## config.mk

```make
export PLATFORM = asap7
export DESIGN_NAME = dram_piso_ctrl
export DESIGN_NICKNAME = d
export VERILOG_FILES = /design/src/rtl/dram_piso_ctrl.sv
export SDC_FILE = /design/constraint.sdc
export NUM_CORES = 1
export LEC_CHECK = 0
export BUFFER_PORTS_ARGS = -buffer_cell BUFx3_ASAP7_75t_R
export CAP_MARGIN = 25
export CELL_PAD_IN_SITES_DETAIL_PLACEMENT = 0
export CELL_PAD_IN_SITES_GLOBAL_PLACEMENT = 2
export CORE_MARGIN = 0.75
export CORE_UTILIZATION = 22
export CORNER = WC
export CTS_BUF_LIST = BUFx4_ASAP7_75t_R BUFx8_ASAP7_75t_R
export CTS_CLUSTER_SIZE = 30
export DETAILED_ROUTE_END_ITERATION = 16
export HOLD_SLACK_MARGIN = 12.0
export PLACE_DENSITY_LB_ADDON = 0.1
export SLEW_MARGIN = 25
export SYNTH_ARGS = -nofsm -noshare
export SYNTH_HDL_FRONTEND = slang
export SYNTH_SLANG_ARGS = --single-unit
```

## constraint.sdc

```tcl
# times in ps, capacitances in fF
create_clock -name clk -period 290 [get_ports clk]
set_input_delay 14.5 -clock clk [delete_from_list [all_inputs] [get_ports clk]]
set_output_delay 14.5 -clock clk [all_outputs]
set_load 5 [all_outputs]
```

## src/rtl/dram_piso_ctrl.sv

```systemverilog
`default_nettype none
// =====================================================================
// dram_piso_ctrl : valid/ready word intake and load/shift sequencing
//                  for the DRAM serializer PISO, LSB first.
// Macro SER_PARITY_EN adds a trailing even-parity slot.   Rev 1.0
// =====================================================================
module dram_piso_ctrl #(
  parameter int WIDTH = 8,
  parameter int GAP   = 1
) (
  input  logic             clk,
  input  logic             rst,
  input  logic             in_valid,
  input  logic [WIDTH-1:0] in_data,
  output logic             in_ready,
  input  logic             abort,
  output logic             piso_load,
  output logic             piso_shift,
  output logic [WIDTH-1:0] piso_data,
  output logic             bit_valid,
  output logic             bit_last,
  output logic             busy,
  output logic             par_bit,
  output logic             par_valid
);

  localparam int CNT_W = $clog2(WIDTH);
  localparam int GAP_W = (GAP > 1) ? $clog2(GAP) : 1;
  localparam logic [CNT_W-1:0] IDX_LAST = CNT_W'(WIDTH - 1);
  localparam logic [GAP_W-1:0] GAP_LAST = GAP_W'((GAP > 0) ? GAP - 1 : 0);
  localparam bit STREAM = (GAP == 0);

  typedef enum logic [1:0] {
    ST_IDLE  = 2'd0,
    ST_SHIFT = 2'd1,
    ST_PAR   = 2'd2,
    ST_GAP   = 2'd3
  } state_t;

  state_t           state_q, state_d;
  state_t           after_word;
  logic [CNT_W-1:0] idx_q, idx_d;
  logic [GAP_W-1:0] gap_q, gap_d;
  logic             last_bit;
  logic             last_serial;
  logic             accept;

  assign last_bit   = (state_q == ST_SHIFT) && (idx_q == IDX_LAST);
  assign after_word = STREAM ? ST_IDLE : ST_GAP;

`ifdef SER_PARITY_EN
  assign last_serial = (state_q == ST_PAR);
`else
  assign last_serial = last_bit;
`endif

  // Ready is decoded from state only; abort blocks any accept that cycle.
  assign in_ready   = !abort && ((state_q == ST_IDLE) || (STREAM && last_serial));
  assign accept     = in_valid && in_ready;
  assign piso_load  = accept;
  assign piso_data  = in_data;
  assign piso_shift = !abort && (state_q == ST_SHIFT) && (idx_q != IDX_LAST);
  assign bit_valid  = (state_q == ST_SHIFT);
  assign bit_last   = last_bit;
  assign busy       = (state_q != ST_IDLE);

  always_comb begin
    state_d = state_q;
    idx_d   = idx_q;
    gap_d   = gap_q;
    if (abort) begin
      state_d = ST_IDLE;
      idx_d   = '0;
      gap_d   = '0;
    end else begin
      case (state_q)
        ST_SHIFT: begin
          if (idx_q != IDX_LAST) begin
            idx_d = idx_q + 1'b1;
          end else begin
            idx_d = '0;
`ifdef SER_PARITY_EN
            state_d = ST_PAR;
`else
            state_d = after_word;
`endif
          end
        end
        ST_PAR:  state_d = after_word;
        ST_GAP: begin
          if (gap_q == GAP_LAST) begin
            state_d = ST_IDLE;
            gap_d   = '0;
          end else begin
            gap_d = gap_q + 1'b1;
          end
        end
        default: state_d = state_q;
      endcase
      // A streaming accept on the final serial cycle restarts with no bubble.
      if (accept) begin
        state_d = ST_SHIFT;
        idx_d   = '0;
      end
    end
  end

  always_ff @(posedge clk or posedge rst) begin
    if (rst) begin
      state_q <= ST_IDLE;
      idx_q   <= '0;
      gap_q   <= '0;
    end else begin
      state_q <= state_d;
      idx_q   <= idx_d;
      gap_q   <= gap_d;
    end
  end

`ifdef SER_PARITY_EN
  logic par_q, par_d;

  always_comb begin
    par_d = par_q;
    if (accept) begin
      par_d = ^in_data;
    end
  end

  always_ff @(posedge clk or posedge rst) begin
    if (rst) begin
      par_q <= 1'b0;
    end else begin
      par_q <= par_d;
    end
  end

  assign par_valid = (state_q == ST_PAR);
  assign par_bit   = par_valid && par_q;
`else
  assign par_valid = 1'b0;
  assign par_bit   = 1'b0;
`endif

endmodule
`default_nettype wire

```

# Word level (Yosys, flattened, before mapping)

Cells that the tools add are included.

Register bits: 6
Input port bits: 12
Output and inout bits: 16
Word-level logic and storage cells: 36

Add/sub/neg operators: 2
Equality and inequality tests: 7
Mux-type cells: 12
Reduce and logical (&&, ||, !) cells: 12

Operators with widths:

| cell                                                             | number |
|---|---|
| 3-bit two-way mux                                                | 4 |
| 2-bit two-way mux                                                | 4 |
| 4-bit != test (second input constant)                            | 2 |
| 2-bit one-hot mux with 3 select lines                            | 1 |
| 1-bit logical AND                                                | 5 |
| 5-bit nonzero test                                               | 1 |
| 2-bit == test (second input constant)                            | 2 |
| 2-bit nonzero test                                               | 2 |
| 3-bit by 1-bit adder with 3-bit output (second input constant)   | 1 |
| 3-bit == test (second input constant)                            | 1 |
| 1-bit two-way mux                                                | 3 |
| 3-bit != test (second input constant)                            | 1 |
| 3-bit AND reduction                                              | 1 |
| 3-bit nonzero test                                               | 1 |
| 2-bit by 1-bit == test with 1-bit output (second input constant) | 1 |
| 2-bit logical NOT                                                | 1 |
| 1-bit adder (second input constant)                              | 1 |
| 1-bit logical NOT                                                | 1 |

# Depth between registers and ports, before layout

Gate-level depths: netlist (run 1).

Depth in word-level cells: 5
Depth in mapped cells: 5
Depth with buffers taken out: 3

# Worst setup path after synthesis (run 1)

OpenSTA, ideal clock, no wires.

Path kind: register to output
From: reg state_q[0]
To: out piso_load
Data arrival time: 293.8 ps
Data required time: 275.5 ps
Slack: -18.3 ps
Cell stages (with the launch flop): 4
Path buffers: 0
Cells stage by stage: DFFASRHQNx1 > NAND2x2 > NOR2x1 > AND2x2

Longest elaborated chain between the ends: 3

RTL lines:

| element                | line | source |
|---|---|---|
| from (decl)            | 40   | `state_t state_q, state_d;` |
| from (signal assigned) | 114  | `state_q <= state_d;` |
| 2-bit logical NOT      | 58   | `assign in_ready = !abort && ((state_q == ST_IDLE) \|\| (STREAM && last_serial));` |
| 1-bit logical AND      | 58   |  |
| net in_ready           | 15   | `output logic in_ready,` |
| 1-bit logical AND      | 59   | `assign accept = in_valid && in_ready;` |
| to (decl)              | 17   | `output logic piso_load,` |

The timed path passes the listed nets, and every way through them passes these cells.

# Worst setup path in the final report (run 1)

From: reg state_q[0]
To: out bit_last

Longest elaborated chain between the ends: 2

RTL lines:

| element                                  | line | source |
|---|---|---|
| 2-bit by 1-bit == test with 1-bit output | 48   | `assign last_bit = (state_q == ST_SHIFT) && (idx_q == IDX_LAST);` |
| 1-bit logical AND                        | 48   |  |
| to (decl)                                | 21   | `output logic bit_last,` |

Every way passes these cells.

==> out/qor.yml, run 1 <==
cts:
  cts_tree: "done"
  clock_path_buffers: 2
  cts.clk_slew.worst_paths_ps: 17
  htree_levels: 1
  cts_buffers: 3
  clock_sinks: 5
  clk_latency_ps: 64
  root_buffer: "BUFx4"
logic_synthesis:
  syn_inst: 48
  synth_area_um2: 5.70
  syn_avg_cell_area_um2: 0.119
  synth_top_area_cell: "DFFASRHQNx1"
  synthTopCellsByArea: "DFFASRHQNx1 33%, BUFx2 13%, AO31x2 8.2%"
  synthDistinctLibCells: 21
  seq_area_frac_synth_pct: 33.2
  yosys_warnings: 1
  ys_ff_latch: 5
  yosysTopAreaCellShare_pct: 33.2
routing:
  drc: 0
  vias: 474
  via_per_inst: 4.23
  wl_per_cell_um: 1.08
  first_pass_iters: 1
  drt_wl_total_um: 121
  drtAntennaViolNets: 0
  drt_iter0_markers: 0
place:
  dp_hpwl_um: 84.8
  gp_congestion: 0.480
  place_area_um2: 7.17
  port_buffers: 9
outcome:
  violations: "negative setup slack"
  outcome: "finished, violations left"
grt:
  gr-usage-all-layers_pct: 3.71
  grt_pass1_wl_um: 189
  first_global_vias: 484
  grt_max_degree: 6
  gr-total-overflow: 0
sta:
  setup_viol: 7
  finalWorstSetupSlack_ps: -41.2
  period_needed_ps: 331
  max_freq_mhz: 3020
  fin_skew_ps: 1.30
  tightest_slew_ps: 70.0
  rsz0062_at_grt: "true"
  slew_headroom_pct: 78.1
  fin_tns_setup_ps: -192
  whs_ps: 14.2
  hold_viol: 0
  period_share_pct: 114
  timing.final.max_slew_violations: 0
pwr:
  power.leakage_nw: 121
  p_switching_mw: 0.0154
  p_per_area_nw_per_um2: 5670
  power_frac_comb_pct: 29.9
  sequentialPowerShare_pct: 20.9
  p_total_mw: 0.0533
  intPower_mw: 0.0378
  ir_drop_uv: 1150
  p_sw_share_pct: 28.9
  p_clk_share_pct: 49.2
die:
  io_pins: 28
  fp-row-count: 18
  die-width_um: 6.59
  die_h_um: 6.59
  core_area_um2: 24.7
  die-area_um2: 43.4
  initial_core_util_pct: 23.1
worst_setup_path:
  crit_fanout: 3
  worstPathRequired_ps: 276
  cp_data_arrival_time_ps: 317
  start_kind: "flip-flop"
  criticalPathCategory: "flip-flop to output pin"
  crit_path_end_kind: "output pin"
final_layout:
  mostFrequentLayoutCells: "13 x BUFx2, 12 x BUFx3, 6 x INVx1"
  seqCellArea_um2: 1.90
  area_growth_syn_to_layout_pct: 65.0
  drive_gt1_share_pct: 64.5
  mostFrequentLayoutCell: "BUFx2"
  nNetsFinal: 89
  final_area_um2: 9.40
  diodes: 0
  multi_input_area_um2: 2.43
  fill_cells: 145
flow_run:
  max-cap-violations: 0
min_path:
  hold_class: "input port to asynchronous set/reset pin"
==> synthesized netlist by cell type <==
master	count
AND2x2	2
BUFx6f	2
OR4x1	1
TIELOx1	1
AO21x1	2
AND3x2	2
INVx4	1
AOI21x1	2
INVx2	1
AO31x2	2
TIEHIx1	1
BUFx2	10
NAND2x2	1
OR3x1	2
OA21x2	1
OA211x2	1
NOR2x1	2
DFFASRHQNx1	5
INVx1	7
AND3x1	1
NAND2x1	1
==> layer usage <==
layer | part of all wire (%) | track usage [%] | wire length [um]
M2 | 35 | 6.27 | 42
M3 | 52 | 8.13 | 63
M4 | 6.6 | 0.798 | 8
M5 | 5.0 | 2.90 | 6
M6 | 0 | 0 | 0
M7 | 0 | 0 | 0
==> cell families after synthesis <==
logic type | share of synthesized area (%)
buf+inv | 25.8
simple gates | 20.2
compound gates | 19.2
flops | 33.2
other cells | 1.53
==> stage by stage <==
stage                     std cells  utilization (%)  worst slack [ps]
after detailed placement         90             29.1              4.36
final                           112             38.1             -41.2
after floorplan                  53                -             -12.2
after global placement           90             29.1              3.96
after CTS                       109             36.6             -41.8
after global routing            112             38.1             -49.6
==> final timing paths <==
path	start	to	slack, ps	depth (start not counted)
worst min-delay path	rst	idx_q[2]	14	4
worst max register to register	state_q[0]	idx_q[2]	-15	5
min in group clk	in_valid	state_q[0]	15	4
worst min register to register	state_q[1]	state_q[1]	152	4
worst max-delay path	state_q[0]	bit_last	-41	4
max in group asynchronous	rst	state_q[0]	257	4
==> critical path: stages (launching register included) <==
cell and delay [ps]:
DFFASRHQNx1 108, BUFx3 42, OR3x1 51, INVx1 16, BUFx3 35
==> power by group through the flow <==
stage          registers (mW)  logic [mW]  clock network (mW)
2_1_floorplan          0.0119      0.0124                   0
3_3_place_gp           0.0116      0.0116                   0
3_5_place_dp           0.0116      0.0115                   0
4_1_cts                0.0111      0.0156              0.0261
5_1_grt                0.0112      0.0167              0.0274
6_report               0.0111      0.0159              0.0262
==> what timing repair did <==
item                       4_1_cts  5_1_grt
hold buffers                     4        0
hold endpoints to repair         7        0
setup endpoints to repair        6       11
setup buffers                   11        5
pin swaps                        5        3
resized for setup               10        6
==> sequential cells by signal, summed over array words and instances, names as in the netlist <==
name	count
idx_q	3
state_q	2
==> cell type report <==
cell class,count,share of cell area (%)
inverter,9,4.96
timing repair buffer,31,30.2
tap,36,11.2
multi-input combinational,20,25.9
sequential,5,20.2
clock buffer,4,4.34
tie,7,3.26
(Power assumes the default switching activity.)
==> run 2: changes to the inputs <==
--- a/config.mk
+++ b/config.mk
@@ -19,2 +19,3 @@
 export PLACE_DENSITY_LB_ADDON = 0.1
+export SETUP_SLACK_MARGIN = 2.0
 export SLEW_MARGIN = 25
==> constraint.sdc (replaced) <==
# times in ps, capacitances in fF
create_clock -name clk -period 290 [get_ports clk]
set_input_delay 0 -clock clk [delete_from_list [all_inputs] [get_ports clk]]
set_output_delay 0 -clock clk [all_outputs]
set_load 5 [all_outputs]
==> run 2 against run 1 <==
  * The run still ends with negative setup slack unresolved
  * Worst setup slack gained 15 ps
  * Final area grew 2.9%
  * Cell count grew 8.0%
  * Combinational power grew 19%
  * Die area is the same
  * Fmax grew 4.6%
  * Critical path depth is the same
==> out/qor.yml, run 2 (synthesized netlist as in run 1, its figures left out) <==
sta:
  slew_headroom_pct: 81.1
  setup_viol: 7
  finalWorstSetupSlack_ps: -26.7
  rsz0062_at_grt: "true"
  tightest_slew_ps: 60.6
  max_freq_mhz: 3160
  period_needed_ps: 317
  timing.final.max_slew_violations: 0
  period_share_pct: 109
  fin_skew_ps: 1.57
  hold_viol: 0
worst_setup_path:
  cp_data_arrival_time_ps: 317
  max_stage_delay_ps: 92
  critPathLaunch: "idx_q[2]"
  criticalPathCategory: "flip-flop to output pin"
  worstPathRequired_ps: 290
  start_kind: "flip-flop"
  cp.depth: 4
  critical_path.most_common_cell: "OR3x1"
  crit_family: "simple AND/OR/NAND/NOR gates"
  rr_startpoint: "state_q[0]"
  crit_path_end_kind: "output pin"
  critPathSlowestCell: "DFFASRHQNx1"
  critPathBufInv: 2
  r2r_cells: 5
  cp_cell_sequence: "OR3x1 -> OR3x1 -> INVx1 -> BUFx3"
  crit_fanout: 2
grt:
  gr-total-overflow: 0
  first_global_vias: 580
  grt_pass1_wl_um: 225
  gr-usage-all-layers_pct: 4.36
  grt_max_degree: 6
final_layout:
  fill_cells: 145
  fin_util_pct: 39.2
  drive_gt1_share_pct: 64.7
  mostFrequentLayoutCells: "24 x BUFx2, 14 x BUFx3, 7 x INVx1"
  seqCellArea_um2: 1.90
  nNetsFinal: 98
  multi_input_area_um2: 2.30
  final_area_um2: 9.68
  diodes: 0
  reg.largest.list: "idx_q (3), state_q (2)"
  largest_reg_flops: 3
  mostFrequentLayoutCell: "BUFx2"
  area_growth_syn_to_layout_pct: 69.8
  top_register: "idx_q"
routing:
  vias: 522
  via_per_inst: 4.31
  drt_iter0_markers: 5
  drt_wl_total_um: 129
  wl_per_cell_um: 1.07
  drtAntennaViolNets: 0
  first_pass_iters: 2
  drc: 0
cts:
  clock_sinks: 5
  cts.clk_slew.worst_paths_ps: 17
  clk_latency_ps: 64
  clock_path_buffers: 2
  cts_tree: "done"
  htree_levels: 1
  root_buffer: "BUFx4"
  cts_buffers: 3
place:
  gp_congestion: 0.479
  place_area_um2: 7.06
  port_buffers: 9
  dp_slack_ps: 12.7
  dp_hpwl_um: 85.9
die:
  die_h_um: 6.59
  die-width_um: 6.59
  core_area_um2: 24.7
  initial_core_util_pct: 23.1
  io_pins: 28
  fp-row-count: 18
  die-area_um2: 43.4
pwr:
  ir_drop_uv: 2390
  p_per_area_nw_per_um2: 5780
  power.leakage_nw: 117
outcome:
  violations: "negative setup slack"
  outcome: "finished, violations left"
flow_run:
  max-cap-violations: 0
min_path:
  hold_class: "input port to asynchronous set/reset pin"
[run 2: changes by cell type in the layout (fill, tap and decap cells not counted)]
cell,delta
BUFx6f,-3
AND2x4,-1
AND2x2,+1
INVx2,-1
BUFx2,+11
NOR2x1,+1
INVx1,+1
BUFx3,+2
BUFx4f,-1
AND3x1,+1
AND3x2,-1
NOR2x2,-1
[run 2: power by group]
part	switching (mW)	leakage [nW]	internal, mW
sequential	0.000446	9.78	0.0107
combinational	0.0103	100	0.00861
clock	0.00671	6.60	0.0192
[run 2: worst paths after layout]
| path | to | slack (ps) |
|---|---|---|
| max | bit_last | -27 |
| min | idx_q[0] | 16 |
| max reg2reg | idx_q[1] | -16 |
| min reg2reg | idx_q[1] | 149 |
| max in group asynchronous | state_q[0] | 258 |
| min in group clk | state_q[1] | 21 |
[run 2: per-layer routing]
metal  routed length, um  global-route usage [%]  vias up
M1                     -                       -      205
M2                    45                    7.98      263
M3                    60                    7.75       33
M4                    13                    2.99       21
M5                     9                    3.00        0
M6                     0                       0        0
M7                     0                       0        -
[run 2: what timing repair did]
item / in CTS / in global routing
pin swaps: 5 / 3
hold endpoints to repair: 17 / 0
setup endpoints to repair: 5 / 11
setup buffers: 9 / 4
hold buffers: 15 / 0
resized for setup: 4 / 3
[run 2: final cells by class]
class                   count  share of cell area, %
repair buffers             40                   33.7
flip-flops and latches      5                   19.6
well taps                  36                   10.8
multi-input cells          20                   23.8
tie cells                   7                   3.16
inverters                   9                   4.67
clock buffers               4                   4.22
[run 2: worst register-to-register path, stage delays in order, from the launching register on]
cell and delay (ps):
DFFASRHQNx1 106, BUFx3 44, NAND2x2 20, BUFx2 33, OA21x2 35, AND3x2 40
[run 2: through the flow]
stage | power, mW | cells | hold slack [ps] | TNS (ps)
2_1_floorplan | 0.0238 | 53 | -12.5 | -18.1
3_3_place_gp | 0.0229 | 90 | 0.103 | 0
3_5_place_dp | 0.0228 | 90 | 0.103 | 0
4_1_cts | 0.0557 | 118 | 17.2 | -127
5_1_grt | 0.0585 | 121 | 18.3 | -189
6_report | 0.0560 | 121 | 15.9 | -107
==> run 3: changes to the inputs <==
PLACE_DENSITY = 0.87   (was default)
PLACE_DENSITY_LB_ADDON = default   (was 0.1)
==> run 3 against run 2 <==
  * The run still ends with negative setup slack unresolved
  * Non-clock buffer count decreased by 4
  * Clock skew decreased by 0.29 ps
  * Total power up 0.57%
  * Sequential cell count unchanged
  * Fmax rose by 0.28%
==> out/qor.yml, run 3 (synthesized netlist as in run 1, its figures left out) <==
outcome:
  outcome: "finished, violations left"
  violations: "negative setup slack"
pwr:
  p_sw_share_pct: 31.3
  ir_drop_uv: 1240
  p_per_area_nw_per_um2: 5880
  power_frac_comb_pct: 34.0
  sequentialPowerShare_pct: 20.1
  p_switching_mw: 0.0176
  p_clk_share_pct: 45.9
  power.leakage_nw: 117
  intPower_mw: 0.0386
routing:
  top_layer_used: "M5"
  wl_per_cell_um: 1.15
  drt_iter0_markers: 10
  wl_m4_um: 12
  routedLengthm2_um: 44
  wl_m3_um: 69
  vias: 510
  drt_wl_total_um: 134
  first_pass_iters: 2
  drc: 0
  drtAntennaViolNets: 0
  via_per_inst: 4.36
sta:
  tightest_slew_ps: 89.7
  rsz0062_at_grt: "true"
  max_freq_mhz: 3170
  slew_headroom_pct: 72.0
  whs_ps: 16.9
  hold_viol: 0
  period_needed_ps: 316
  finalWorstSetupSlack_ps: -25.8
  period_share_pct: 109
  fin_skew_ps: 1.28
  timing.final.max_slew_violations: 0
  setup_viol: 5
  fin_tns_setup_ps: -88.0
worst_setup_path:
  r2r_cells: 5
  worstPathRequired_ps: 290
  critPathLaunch: "state_q[0]"
  criticalPathCategory: "flip-flop to output pin"
  crit_fanout: 4
  cp_data_arrival_time_ps: 316
  reg2reg_to: "idx_q[1]"
  rrSetupSlack_ps: -7
  crit_path_end_kind: "output pin"
  start_kind: "flip-flop"
  worstSetupEndpoint: "piso_shift"
  rr_startpoint: "state_q[1]"
final_layout:
  diodes: 0
  nNetsFinal: 94
  mostFrequentLayoutCells: "23 x BUFx2, 9 x BUFx3, 7 x INVx1"
  area_growth_syn_to_layout_pct: 68.0
  reg.largest.list: "idx_q (3), state_q (2)"
  fin_util_pct: 38.8
  drive_gt1_share_pct: 63.0
  mostFrequentLayoutCell: "BUFx2"
  fill_cells: 133
  final-instance-count-excl-fill: 117
  largest_reg_flops: 3
  top_register: "idx_q"
die:
  die-area_um2: 43.4
  core_area_um2: 24.7
  initial_core_util_pct: 23.1
  die_h_um: 6.59
  fp-row-count: 18
  io_pins: 28
  die-width_um: 6.59
cts:
  clock_sinks: 5
  root_buffer: "BUFx4"
  htree_levels: 1
  cts_buffers: 3
  clock_path_buffers: 2
  clk_latency_ps: 64
  cts_tree: "done"
  cts.clk_slew.worst_paths_ps: 17
grt:
  grt_max_degree: 6
  gr-total-overflow: 0
  first_global_vias: 557
  grt_pass1_wl_um: 209
  gr-usage-all-layers_pct: 4.13
place:
  placed_cells: 90
  gp_congestion: 0.488
  dp_hpwl_um: 84.3
  port_buffers: 9
min_path:
  hold_class: "input port to asynchronous set/reset pin"
flow_run:
  max-cap-violations: 0
run 3: cell types whose count changed in the layout (fill, tap and decap cells not counted):
cell	delta
BUFx6f	+1
BUFx2	-1
BUFx3	-5
BUFx12f	+1
run 3: area by class of cell:
| class | count | area (um2) | area share (%) |
|---|---|---|---|
| Clock buffer | 4 | 0.408 | 4.26 |
| Inverter | 9 | 0.452 | 4.72 |
| Multi-Input combinational cell | 20 | 2.30 | 24.0 |
| Sequential cell | 5 | 1.90 | 19.8 |
| Tap cell | 36 | 1.05 | 11.0 |
| Tie cell | 7 | 0.306 | 3.20 |
| Timing Repair Buffer | 36 | 3.16 | 33.0 |
run 3: critical path, cell delays in order, from the launching register on:
cell and delay (ps):
DFFASRHQNx1 121, INVx2 28, AND2x4 32, AND3x1 35, BUFx3 36
run 3: worst min-delay path by stage:
stage | startpoint | endpoint | slack (ps)
2_1_floorplan | rst | idx_q[0] | -13
3_3_place_gp | in_data[4] | piso_data[4] | 0.1
3_5_place_dp | in_data[4] | piso_data[4] | 0.1
4_1_cts | rst | state_q[0] | 17
5_1_grt | rst | state_q[1] | 19
6_report | rst | state_q[0] | 17
run 3: metal layers:
layer  up-vias  track usage [%]
M7           -                0
M6           0                0
M5           0             3.31
M4          20             2.10
M3          41             8.36
M2         252             6.63
M1         197                -
run 3: metrics by stage:
| step | setup slack [ps] | power [mW] | area [um2] |
|---|---|---|---|
| 2_1_floorplan | -7.18 | 0.0238 | 5.92 |
| 3_3_place_gp | 17.8 | 0.0225 | 7.03 |
| 3_5_place_dp | 15.2 | 0.0225 | 7.03 |
| 4_1_cts | -23.7 | 0.0552 | 9.32 |
| 5_1_grt | -36.8 | 0.0582 | 9.58 |
| 6_report | -25.8 | 0.0563 | 9.58 |
run 3: what timing repair did:
| item | 4_1_cts | 5_1_grt |
|---|---|---|
| setup endpoints to repair | 5 | 9 |
| resized for setup | 4 | 5 |
| setup buffers | 8 | 1 |
| cloned | 0 | 0 |
| hold buffers | 15 | 0 |
| hold endpoints to repair | 18 | 0 |
| pin swaps | 4 | 1 |
run 3: power by group through the flow:
stage | registers [mW] | clock network [mW] | logic [mW]
2_1_floorplan | 0.0119 | 0 | 0.0120
3_3_place_gp | 0.0115 | 0 | 0.0110
3_5_place_dp | 0.0115 | 0 | 0.0110
4_1_cts | 0.0113 | 0.0261 | 0.0178
5_1_grt | 0.0113 | 0.0269 | 0.0199
6_report | 0.0113 | 0.0259 | 0.0192
